==> src/rtl/sw_mode_arbiter.sv <==
// Switch conditioning: 2-flop sync, per-bit debounce, registered priority encode of SW9..SW1.
// Define MODE_GAP_EN to force an all-off gap of GAP_CYCLES between two non-zero modes.
module sw_mode_arbiter #(
    parameter int DEBOUNCE_CYCLES = 500000,
    parameter int CNT_W           = 20,
    parameter int GAP_CYCLES      = 50000
) (
    input  logic       clk,
    input  logic       rst_n,
    input  logic [9:0] sw_raw,
    output logic [9:0] sw_clean,
    output logic       speed_sel,
    output logic [3:0] mode_code,
    output logic       mode_valid,
    output logic       mode_changed,
    output logic [3:0] digit
);

    localparam logic [3:0] HYPHEN = 4'b1110;

    logic [9:0]       r_syncStage1;
    logic [9:0]       r_syncStage2;
    logic [9:0]       r_clean;
    logic [CNT_W-1:0] r_stableCnt [10];

    logic [3:0] r_modeCode;
    logic       r_modeValid;
    logic       r_modeChanged;
    logic [3:0] r_digit;

    logic [3:0] w_target;
    logic [3:0] w_modeNext;

    // A counter only runs while the synchronised level disagrees with the accepted one.
    always_ff @(posedge clk) begin
        if (!rst_n) begin
            r_syncStage1 <= '0;
            r_syncStage2 <= '0;
            r_clean      <= '0;
            for (int i = 0; i < 10; i++) begin
                r_stableCnt[i] <= '0;
            end
        end else begin
            r_syncStage1 <= sw_raw;
            r_syncStage2 <= r_syncStage1;
            for (int i = 0; i < 10; i++) begin
                if (r_syncStage2[i] == r_clean[i]) begin
                    r_stableCnt[i] <= '0;
                end else if (r_stableCnt[i] == CNT_W'(DEBOUNCE_CYCLES - 1)) begin
                    r_clean[i]     <= r_syncStage2[i];
                    r_stableCnt[i] <= '0;
                end else begin
                    r_stableCnt[i] <= r_stableCnt[i] + 1'b1;
                end
            end
        end
    end

    always_comb begin
        w_target = '0;
        for (int i = 1; i <= 9; i++) begin
            if (r_clean[i]) begin
                w_target = 4'(i);
            end
        end
    end

`ifdef MODE_GAP_EN
    localparam int GAP_W = (GAP_CYCLES > 1) ? $clog2(GAP_CYCLES + 1) : 1;

    typedef enum logic {
        IDLE,
        GAP
    } gapState_t;

    gapState_t        r_state;
    gapState_t        w_stateNext;
    logic [GAP_W-1:0] r_gapCnt;
    logic [GAP_W-1:0] w_gapCntNext;

    // On exit from the gap the live target is taken, not the one seen at entry.
    always_comb begin
        w_stateNext  = r_state;
        w_gapCntNext = r_gapCnt;
        w_modeNext   = r_modeCode;
        case (r_state)
            IDLE: begin
                if (w_target != r_modeCode) begin
                    if ((r_modeCode != 4'd0) && (w_target != 4'd0)) begin
                        w_modeNext   = 4'd0;
                        w_gapCntNext = GAP_W'(GAP_CYCLES - 1);
                        w_stateNext  = GAP;
                    end else begin
                        w_modeNext = w_target;
                    end
                end
            end
            GAP: begin
                if (w_target == 4'd0) begin
                    w_stateNext = IDLE;
                end else if (r_gapCnt == '0) begin
                    w_modeNext  = w_target;
                    w_stateNext = IDLE;
                end else begin
                    w_gapCntNext = r_gapCnt - 1'b1;
                end
            end
            default: w_stateNext = IDLE;
        endcase
    end
`else
    assign w_modeNext = w_target;
`endif

    always_ff @(posedge clk) begin
        if (!rst_n) begin
            r_modeCode    <= 4'd0;
            r_modeValid   <= 1'b0;
            r_modeChanged <= 1'b0;
            r_digit       <= HYPHEN;
`ifdef MODE_GAP_EN
            r_state       <= IDLE;
            r_gapCnt      <= '0;
`endif
        end else begin
            r_modeCode    <= w_modeNext;
            r_modeValid   <= (w_modeNext != 4'd0);
            r_modeChanged <= (w_modeNext != r_modeCode);
            r_digit       <= (w_modeNext != 4'd0) ? w_modeNext : HYPHEN;
`ifdef MODE_GAP_EN
            r_state       <= w_stateNext;
            r_gapCnt      <= w_gapCntNext;
`endif
        end
    end

    assign sw_clean     = r_clean;
    assign speed_sel    = r_clean[0];
    assign mode_code    = r_modeCode;
    assign mode_valid   = r_modeValid;
    assign mode_changed = r_modeChanged;
    assign digit        = r_digit;

endmodule

==> config.mk <==
export PLATFORM = asap7
export DESIGN_NAME = sw_mode_arbiter
export DESIGN_NICKNAME = d
export VERILOG_FILES = /design/src/rtl/sw_mode_arbiter.sv
export SDC_FILE = /design/constraint.sdc
export NUM_CORES = 1
export LEC_CHECK = 0
export BUFFER_PORTS_ARGS = -buffer_cell BUFx4_ASAP7_75t_R
export CORE_UTILIZATION = 65
export CORNER = TC
export DETAILED_ROUTE_END_ITERATION = 7
export PLACE_DENSITY = 0.85
export SLEW_MARGIN = 10
export SYNTH_ARGS = -nofsm -noshare
export SYNTH_HDL_FRONTEND = slang
export SYNTH_SLANG_ARGS = --single-unit
export TNS_END_PERCENT = 5
==> constraint.sdc <==
# times in ps, capacitances in fF
create_clock -name clk -period 950 [get_ports clk]
set_input_delay 0 -clock clk [delete_from_list [all_inputs] [get_ports clk]]
set_output_delay 0 -clock clk [all_outputs]
set_load 0.5 [all_outputs]
==> key figures, run 1 <==
Status
  – Status: complete, no violations

Global route
  – GR Util All Layers: 8.87%
  – Gr ovfl total: 0
  – Largest net degree at the start of global routing: 29
  – First-pass GRT wire length: ~3.6 mm
  – Number of global-route vias before repair: 8,399

Worst setup path
  – Critical Path RT: roughly 1000 ps
  – Crit path capture type: flop
  – Reg2reg start: r_stableCnt[1][0]
  – Max stage delay on crit path: 82 ps
  – Slowest cell on crit path: OR5x1
  – Startpoint Class: flop
  – Reg2reg end: r_stableCnt[1][16]
  – Worst EP arrival: ~430 ps
  – Crit-path max FO: 11
  – Critical Path Source: r_stableCnt[1][0]
  – Top cell by count, worst path: OR5x1
  – FF-to-FF path depth: 5
  – Critical-path cell list: OR5x1 > OR5x1 > OR4x1 > XOR2x2 > AND2x2
  – Crit Path Category: flop to flop
  – Reg2Reg Setup Slack: 608 ps

Power
  – Sw frac: roughly a fifth
  – Sequential Power Share: 53.6%
  – Int Pwr: roughly 0.45 mW
  – Max VDD drop: roughly 1.7 mV
  – Clk pwr share: 44.4%
  – Comb power frac: under 10%
  – Leak: approximately 150 nW
  – Sw power: around 0.11 mW
  – Power Dens Cells: 3480 nW/µm²

Yosys
  – Cell Area, Synth: between 100 and 150 µm²
  – Syn Area/Cell: 0.137 µm²
  – Post-synthesis cell type count: 25
  – Yosys reg bits: 240
  – Synth Flop Type: DFFHQNx1
  – Area leader, netlist: DFFHQNx1
  – Yosys top cell area share: ~48%
  – Synth top area cells: DFFHQNx1 48%, AND3x1 9.8%, NAND2x1 8.5%
  – Syn Nets: 1,083
  – Seq/Total Area, Yosys: about 48%
  – Yosys warnings: 1
  – Post-Syn Instances: 1,071
  – Post-synth ARST share: 0%

Timing
  – Clock Skew: 8.41 ps
  – Max_slew headroom: 56.4%
  – Setup TNS Final: 0 ps
  – Final Critical Period: between 300 and 400 ps
  – Worst Tran Pin Value: ~140 ps
  – Max-slew violation count: 0
  – Fin. Hold Viols: 0
  – # setup viols final: 0
  – Max Clk Rate: roughly 2900 MHz
  – Final worst setup slack: between 600 and 700 ps
  – Worst hold margin: ~8.5 ps
  – RSZ-0062 raised after global routing: false
  – Final Cycle Share: 36.1%

Final layout
  – Area Growth Syn to Fin: 10.4%
  – N_diodes: 0
  – Final nets: 1,162
  – Commonest non-fill, non-tap cell in the layout: DFFHQNx1
  – Commonest non-fill, non-tap cells in the layout: 240 x DFFHQNx1, 164 x AND3x1, 142 x NAND2x1
  – Share of cells above drive strength 1: a little over a quarter

Hold path
  – Worst hold path class: primary input to flop
  – Worst hold start: rst_n
  – Hold Path Sink: r_syncStage1[6]
  – Worst hold path stage count: 5

Route
  – M2 Routed Length: ~890 µm
  – Avg WL per Cell: 1.65 µm
  – DRC viols: 0
  – Final WL: about 2.1 mm
  – DR WL M3: 1.04 mm
  – M4 Wirelength: about 130 µm
  – DR iter-0 viols: 249
  – Post-DR vias/cell: 7.08
  – Router iterations before antenna repair: 5
  – Antenna-violating nets left: 0
  – Via count: 9,065

Clocking
  – Post-CTS sizing: 0
  – Max Buffers Root-to-Sink: 3
  – CTS tree: done
  – CTS Buf Count: 27
  – Clock Latency Late Sink: around 100 ps
  – Worst-path clk slew: about 16 ps
  – Root Buffer: BUFx4
  – # H-tree levels: 1
  – Num Clock Sinks: 240
  – Post-CTS Repair Setup Buffers: 0
  – Hold_buf cts: 53

Die
  – Width of the die: roughly 17 µm
  – Initial Utilization: between 60% and 70%
  – Core area: 222 µm²
  – I/O pins: 33
  – Std-Cell Rows: 55
  – Die Y: 17.0 µm
  – Die ar.: 290 µm²

Flow run
  – # Max-Cap Violations: 0

Place
  – Placer Congestion: about 0.54
  – Final HPWL DP: between 1 and 1.5 mm
  – IO Port Bufs: 32
  – Worst slack, placed: slightly above 600 ps
-- metal layers --
| metal | GRT usage [%] | up-vias | share of wire (%) |
|---|---|---|---|
| M3 | 17.9 | 303 | 49 |
| M5 | 1.69 | 0 | 2.3 |
| M2 | 21.8 | 4884 | 42 |
| M7 | 0 | - | 0 |
| M4 | 2.00 | 49 | 6.2 |
| M1 | - | 3829 | - |
| M6 | 0 | 0 | 0 |
-- metrics by stage --
step	util (%)	instances	power, mW	area (µm²)
after global routing	72.9	1281	0.576	162
final	72.9	1281	0.564	162
after global placement	67.7	1178	0.320	150
after CTS	72.9	1281	0.567	162
after detailed placement	67.7	1178	0.320	150
after floorplan	-	1071	0.319	147
-- registers in the layout, indices dropped and copies added, names as in the netlist --
register and flops:
digit 4, mode_changed 1, mode_code 4, mode_valid 1, r_stableCnt 200, r_syncStage1 10, r_syncStage2 10, sw_clean 10
-- worst max-delay path, delay by kind of cell (launching register included) --
family | cells | cell delay [ps]
xor gates and xnor gates | 1 | 38
DFF | 1 | 68
and+or+nand+nor | 4 | 221
-- worst max path at each step --
stage / slack [ps] / endpoint
after floorplan: 634 / r_stableCnt[1][13]
after global placement: 613 / r_stableCnt[1][16]
after detailed placement: 610 / r_stableCnt[1][16]
after CTS: 610 / r_stableCnt[1][16]
after global routing: 603 / r_stableCnt[1][16]
final: 608 / r_stableCnt[1][16]
-- Yosys cell counts (all sizes together), types with 2 or more instances --
library cell and instances:
DFFHQN 240, AND3 166, NAND2 142, OR3 79, INV 74, AND2 72, OR4 53, OR2 44
XOR2 43, OAI21 38, BUF 35, OR5 29, AND4 14, OA211 12, XNOR2 10, NOR2 6
AO21 4, NAND3 3, AND5 2, AOI21 2, OA21 2
-- cells by family after synthesis --
kind of cell           Yosys count  synth area share [%]
XOR/XNOR                        53                  5.80
flip-flops                     240                  47.7
AO/OA/AOI/OAI                   59                  4.61
buffers and inverters          109                  4.02
AND/OR/NAND/NOR                610                  37.8
-- final cells by class --
cell class                      count  area (µm²)
Tap cell                          110        3.21
Inverter                           74        3.24
Timing Repair Buffer               85        7.13
Sequential cell                   240        70.0
Multi-Input combinational cell    722        70.8
Fill cell                        1055        60.3
Clock buffer                       48        7.39
Clock inverter                      2       0.146
-- power groups by stage --
stage | sequential, mW | clock (mW) | combinational, mW
detailed placement | 0.312 | 0 | 0.00766
global placement | 0.312 | 0 | 0.00765
CTS | 0.302 | 0.253 | 0.0114
global route | 0.302 | 0.263 | 0.0121
finish | 0.302 | 0.250 | 0.0115
floorplan | 0.312 | 0 | 0.00653
Power figures use the tool's default switching activity.
==> inputs of run 2 (changes only) <==
--- a/config.mk
+++ b/config.mk
@@ -6,10 +6,10 @@
 export NUM_CORES = 1
 export LEC_CHECK = 0
 export BUFFER_PORTS_ARGS = -buffer_cell BUFx4_ASAP7_75t_R
-export CORE_UTILIZATION = 65
+export CORE_UTILIZATION = 56
 export CORNER = TC
 export DETAILED_ROUTE_END_ITERATION = 7
-export PLACE_DENSITY = 0.85
+export PLACE_DENSITY = 0.78
 export SLEW_MARGIN = 10
 export SYNTH_ARGS = -nofsm -noshare
 export SYNTH_HDL_FRONTEND = slang
==> constraint.sdc (replaced) <==
# times in ps, capacitances in fF
create_clock -name clk -period 285 [get_ports clk]
set_input_delay 0 -clock clk [delete_from_list [all_inputs] [get_ports clk]]
set_output_delay 0 -clock clk [all_outputs]
set_load 0.5 [all_outputs]
==> key figures, run 2 (same netlist as run 1, synthesis figures left out) <==
Clocking
  – Max Buffers Root-to-Sink: 3 (unchanged)
  – Worst-path clk slew: 16 ps (about the same)
  – Root Buffer: BUFx4
  – Clock Latency Late Sink: 99 ps (about the same)
  – CTS Buf Count: 28 (+3.7%)
  – # H-tree levels: 1 (unchanged)
  – Num Clock Sinks: 240 (unchanged)
  – CTS tree: done

Final layout
  – Area Growth Syn to Fin: 19.7%
  – Commonest non-fill, non-tap cell in the layout: DFFHQNx1
  – Commonest non-fill, non-tap cells in the layout: 240 x DFFHQNx1, 163 x AND3x1, 142 x NAND2x1
  – Final nets: 1,308 (+13%)
  – Max FFs per register: 200 (unchanged)
  – Fillers: 1,244 (+18%)
  – Largest Register: r_stableCnt
  – Non-Filler Cell Area, Final: 176 µm² (+8.4%)
  – Share of cells above drive strength 1: 35.8% (+8.4 points)
  – N_diodes: 0 (unchanged)

Worst setup path
  – Critical-path cell list: OR5x1 > OR5x1 > BUFx3 > OR3x1 > XNOR2x2 > AND2x2
  – Crit path capture type: flop
  – Reg2Reg Setup Slack: -6 ps (-613 ps)
  – Worst EP arrival: 380 ps (-48 ps)
  – Crit-path max FO: 6 (-5)
  – Crit-path leading delay family: simple AND/OR/NAND/NOR gates
  – Max stage delay on crit path: 61 ps (-21 ps)
  – Top cell by count, worst path: OR5x1
  – Slowest cell on crit path: OR5x1
  – Startpoint Class: flop
  – CP Buf/Inv Count: 1 (+1)
  – Critical Path RT: 374 ps (-661 ps)
  – Crit Path Category: flop to flop

Power
  – Int Pwr: 1.52 mW (+230%)
  – Sw frac: 19.4% (-0.15 points)
  – Power Dens Cells: 10,700 nW/µm² (+210%)
  – Overall Power: 1.89 mW (+230%)
  – Clk pwr share: 44.3% (about the same)
  – Comb power frac: 2.4% (+0.4 points)
  – Sw power: 0.366 mW (+230%)
  – Leak: 183 nW (+21%)
  – Sequential Power Share: 53.4% (-0.2 points)
  – Max VDD drop: 5.48 mV (+210%)

Route
  – DRC viols: 0 (unchanged)
  – Via count: 9,654 (+6.5%)
  – Avg WL per Cell: 1.59 µm (-3.8%)
  – M2 Routed Length: 963 µm (+7.7%)
  – Antenna-violating nets left: 0 (unchanged)
  – DR WL M3: 1.14 mm (+9.6%)
  – DR iter-0 viols: 146 (-41%)
  – Post-DR vias/cell: 6.73 (-4.9%)
  – M4 Wirelength: 130 µm (-1.5%)
  – Final WL: 2.28 mm (+7.7%)
  – Router iterations before antenna repair: 4 (-1)
  – Top sig layer: M5

Timing
  – Clock Skew: 8.19 ps (-0.218 ps)
  – RSZ-0062 raised after global routing: true
  – Final Critical Period: 291 ps (-51.7 ps)
  – Worst hold margin: 5.51 ps (-3.02 ps)
  – Worst Tran Pin Value: 101 ps (-38.6 ps)
  – Final Cycle Share: 102% (+66 points)
  – Max-slew violation count: 0 (unchanged)
  – Max Clk Rate: 3440 MHz (+18%)
  – Final worst setup slack: -5.79 ps (-613 ps)
  – Max_slew headroom: 68.4% (+12 points)
  – # setup viols final: 4 (+4)
  – Fin. Hold Viols: 0 (unchanged)

Die
  – Std-Cell Rows: 59 (+7.3%)
  – Die Y: 18.2 µm (+6.8%)
  – I/O pins: 33 (unchanged)
  – Die ar.: 331 µm² (+14%)
  – Initial Utilization: 57.0% (-9.0 points)
  – Width of the die: 18.2 µm (+6.8%)
  – Core area: 257 µm² (+16%)

Global route
  – GR Util All Layers: 8.43% (-0.45 points)
  – Number of global-route vias before repair: 9,243 (+10%)
  – First-pass GRT wire length: 3.89 mm (+9.0%)
  – Gr ovfl total: 0 (unchanged)
  – Largest net degree at the start of global routing: 28 (-3.4%)

Place
  – Final HPWL DP: 1.58 mm (+15%)
  – IO Port Bufs: 32 (unchanged)
  – Placer Congestion: 0.539 (-0.83%)
  – Placed cell areas: 163 µm² (+8.5%)

Status
  – Status: complete, but fails checks
  – Failing checks: negative setup slack

Hold path
  – Worst hold path class: primary input to flop

Flow run
  – # Max-Cap Violations: 0 (unchanged)
## run 2: cell count changes in the layout (fill, tap and decap cells not counted)
| cell | delta |
|---|---|
| AND3x1 | -1 |
| AND3x2 | +1 |
| AND5x1 | -1 |
| AND5x2 | +1 |
| BUFx10 | -1 |
| BUFx2 | +2 |
| BUFx3 | +138 |
| BUFx4f | -2 |
| BUFx6f | +7 |
| BUFx8 | +2 |
| NOR2x1 | -1 |
| NOR2x2 | +1 |
| OR3x1 | -2 |
| OR3x2 | +2 |
## run 2: worst paths after layout
| path | startpoint | end | cells past startpoint |
|---|---|---|---|
| setup / recovery | r_stableCnt[1][0] | r_stableCnt[1][19] | 6 |
| hold / removal | rst_n | sw_clean[9] | 4 |
| setup reg to reg | r_stableCnt[1][0] | r_stableCnt[1][19] | 6 |
| hold reg to reg | r_syncStage1[3] | r_syncStage2[3] | 2 |
## run 2: layout make-up
| type | count | area [µm²] | area share, % |
|---|---|---|---|
| multi-input combinational | 722 | 71.0 | 40.5 |
| sequential | 240 | 70.0 | 39.9 |
| timing repair buffer | 230 | 20.2 | 11.5 |
| clock buffer | 49 | 7.45 | 4.24 |
| tap | 118 | 3.44 | 1.96 |
| inverter | 74 | 3.24 | 1.84 |
| clock inverter | 2 | 0.146 | 0.0831 |
## run 2: per-stage QoR
| step | TNS, ps | utilization, % | cells | setup WS (ps) |
|---|---|---|---|---|
| floorplan | -550 | - | 1071 | -25.0 |
| global placement | -23.6 | 63.4 | 1324 | -12.2 |
| detailed placement | -36.5 | 63.4 | 1324 | -14.8 |
| CTS | -40.3 | 68.0 | 1431 | -12.0 |
| global route | -54.3 | 68.2 | 1435 | -13.4 |
| finish | -17.0 | 68.2 | 1435 | -5.79 |
## run 2: routing by layer
metal	vias to the layer above	global-route usage, %
M1	4121	-
M6	0	0
M4	49	1.87
M3	291	17.8
M7	-	0
M2	5193	19.8
M5	0	1.43
## run 2: tightest hold or removal path: stages
cell and delay [ps]:
BUFx2 14, BUFx2 17, BUFx4 38, OA211x2 29
## run 2: power groups by stage
| stage | sequential [mW] | combinational, mW | clock (mW) |
|---|---|---|---|
| global route | 1.00 | 0.0466 | 0.879 |
| floorplan | 1.04 | 0.0216 | 0 |
| CTS | 1.01 | 0.0440 | 0.844 |
| finish | 1.01 | 0.0444 | 0.834 |
| global placement | 1.04 | 0.0312 | 0 |
| detailed placement | 1.04 | 0.0316 | 0 |
## run 2: timing repair
item                       in CTS  in global routing
gates resized for setup         1                  3
setup endpoints to repair      15                 33
pin swaps                       8                  7
hold buffers                   53                  0
setup buffers                   3                  4
hold endpoints to repair       61                  0
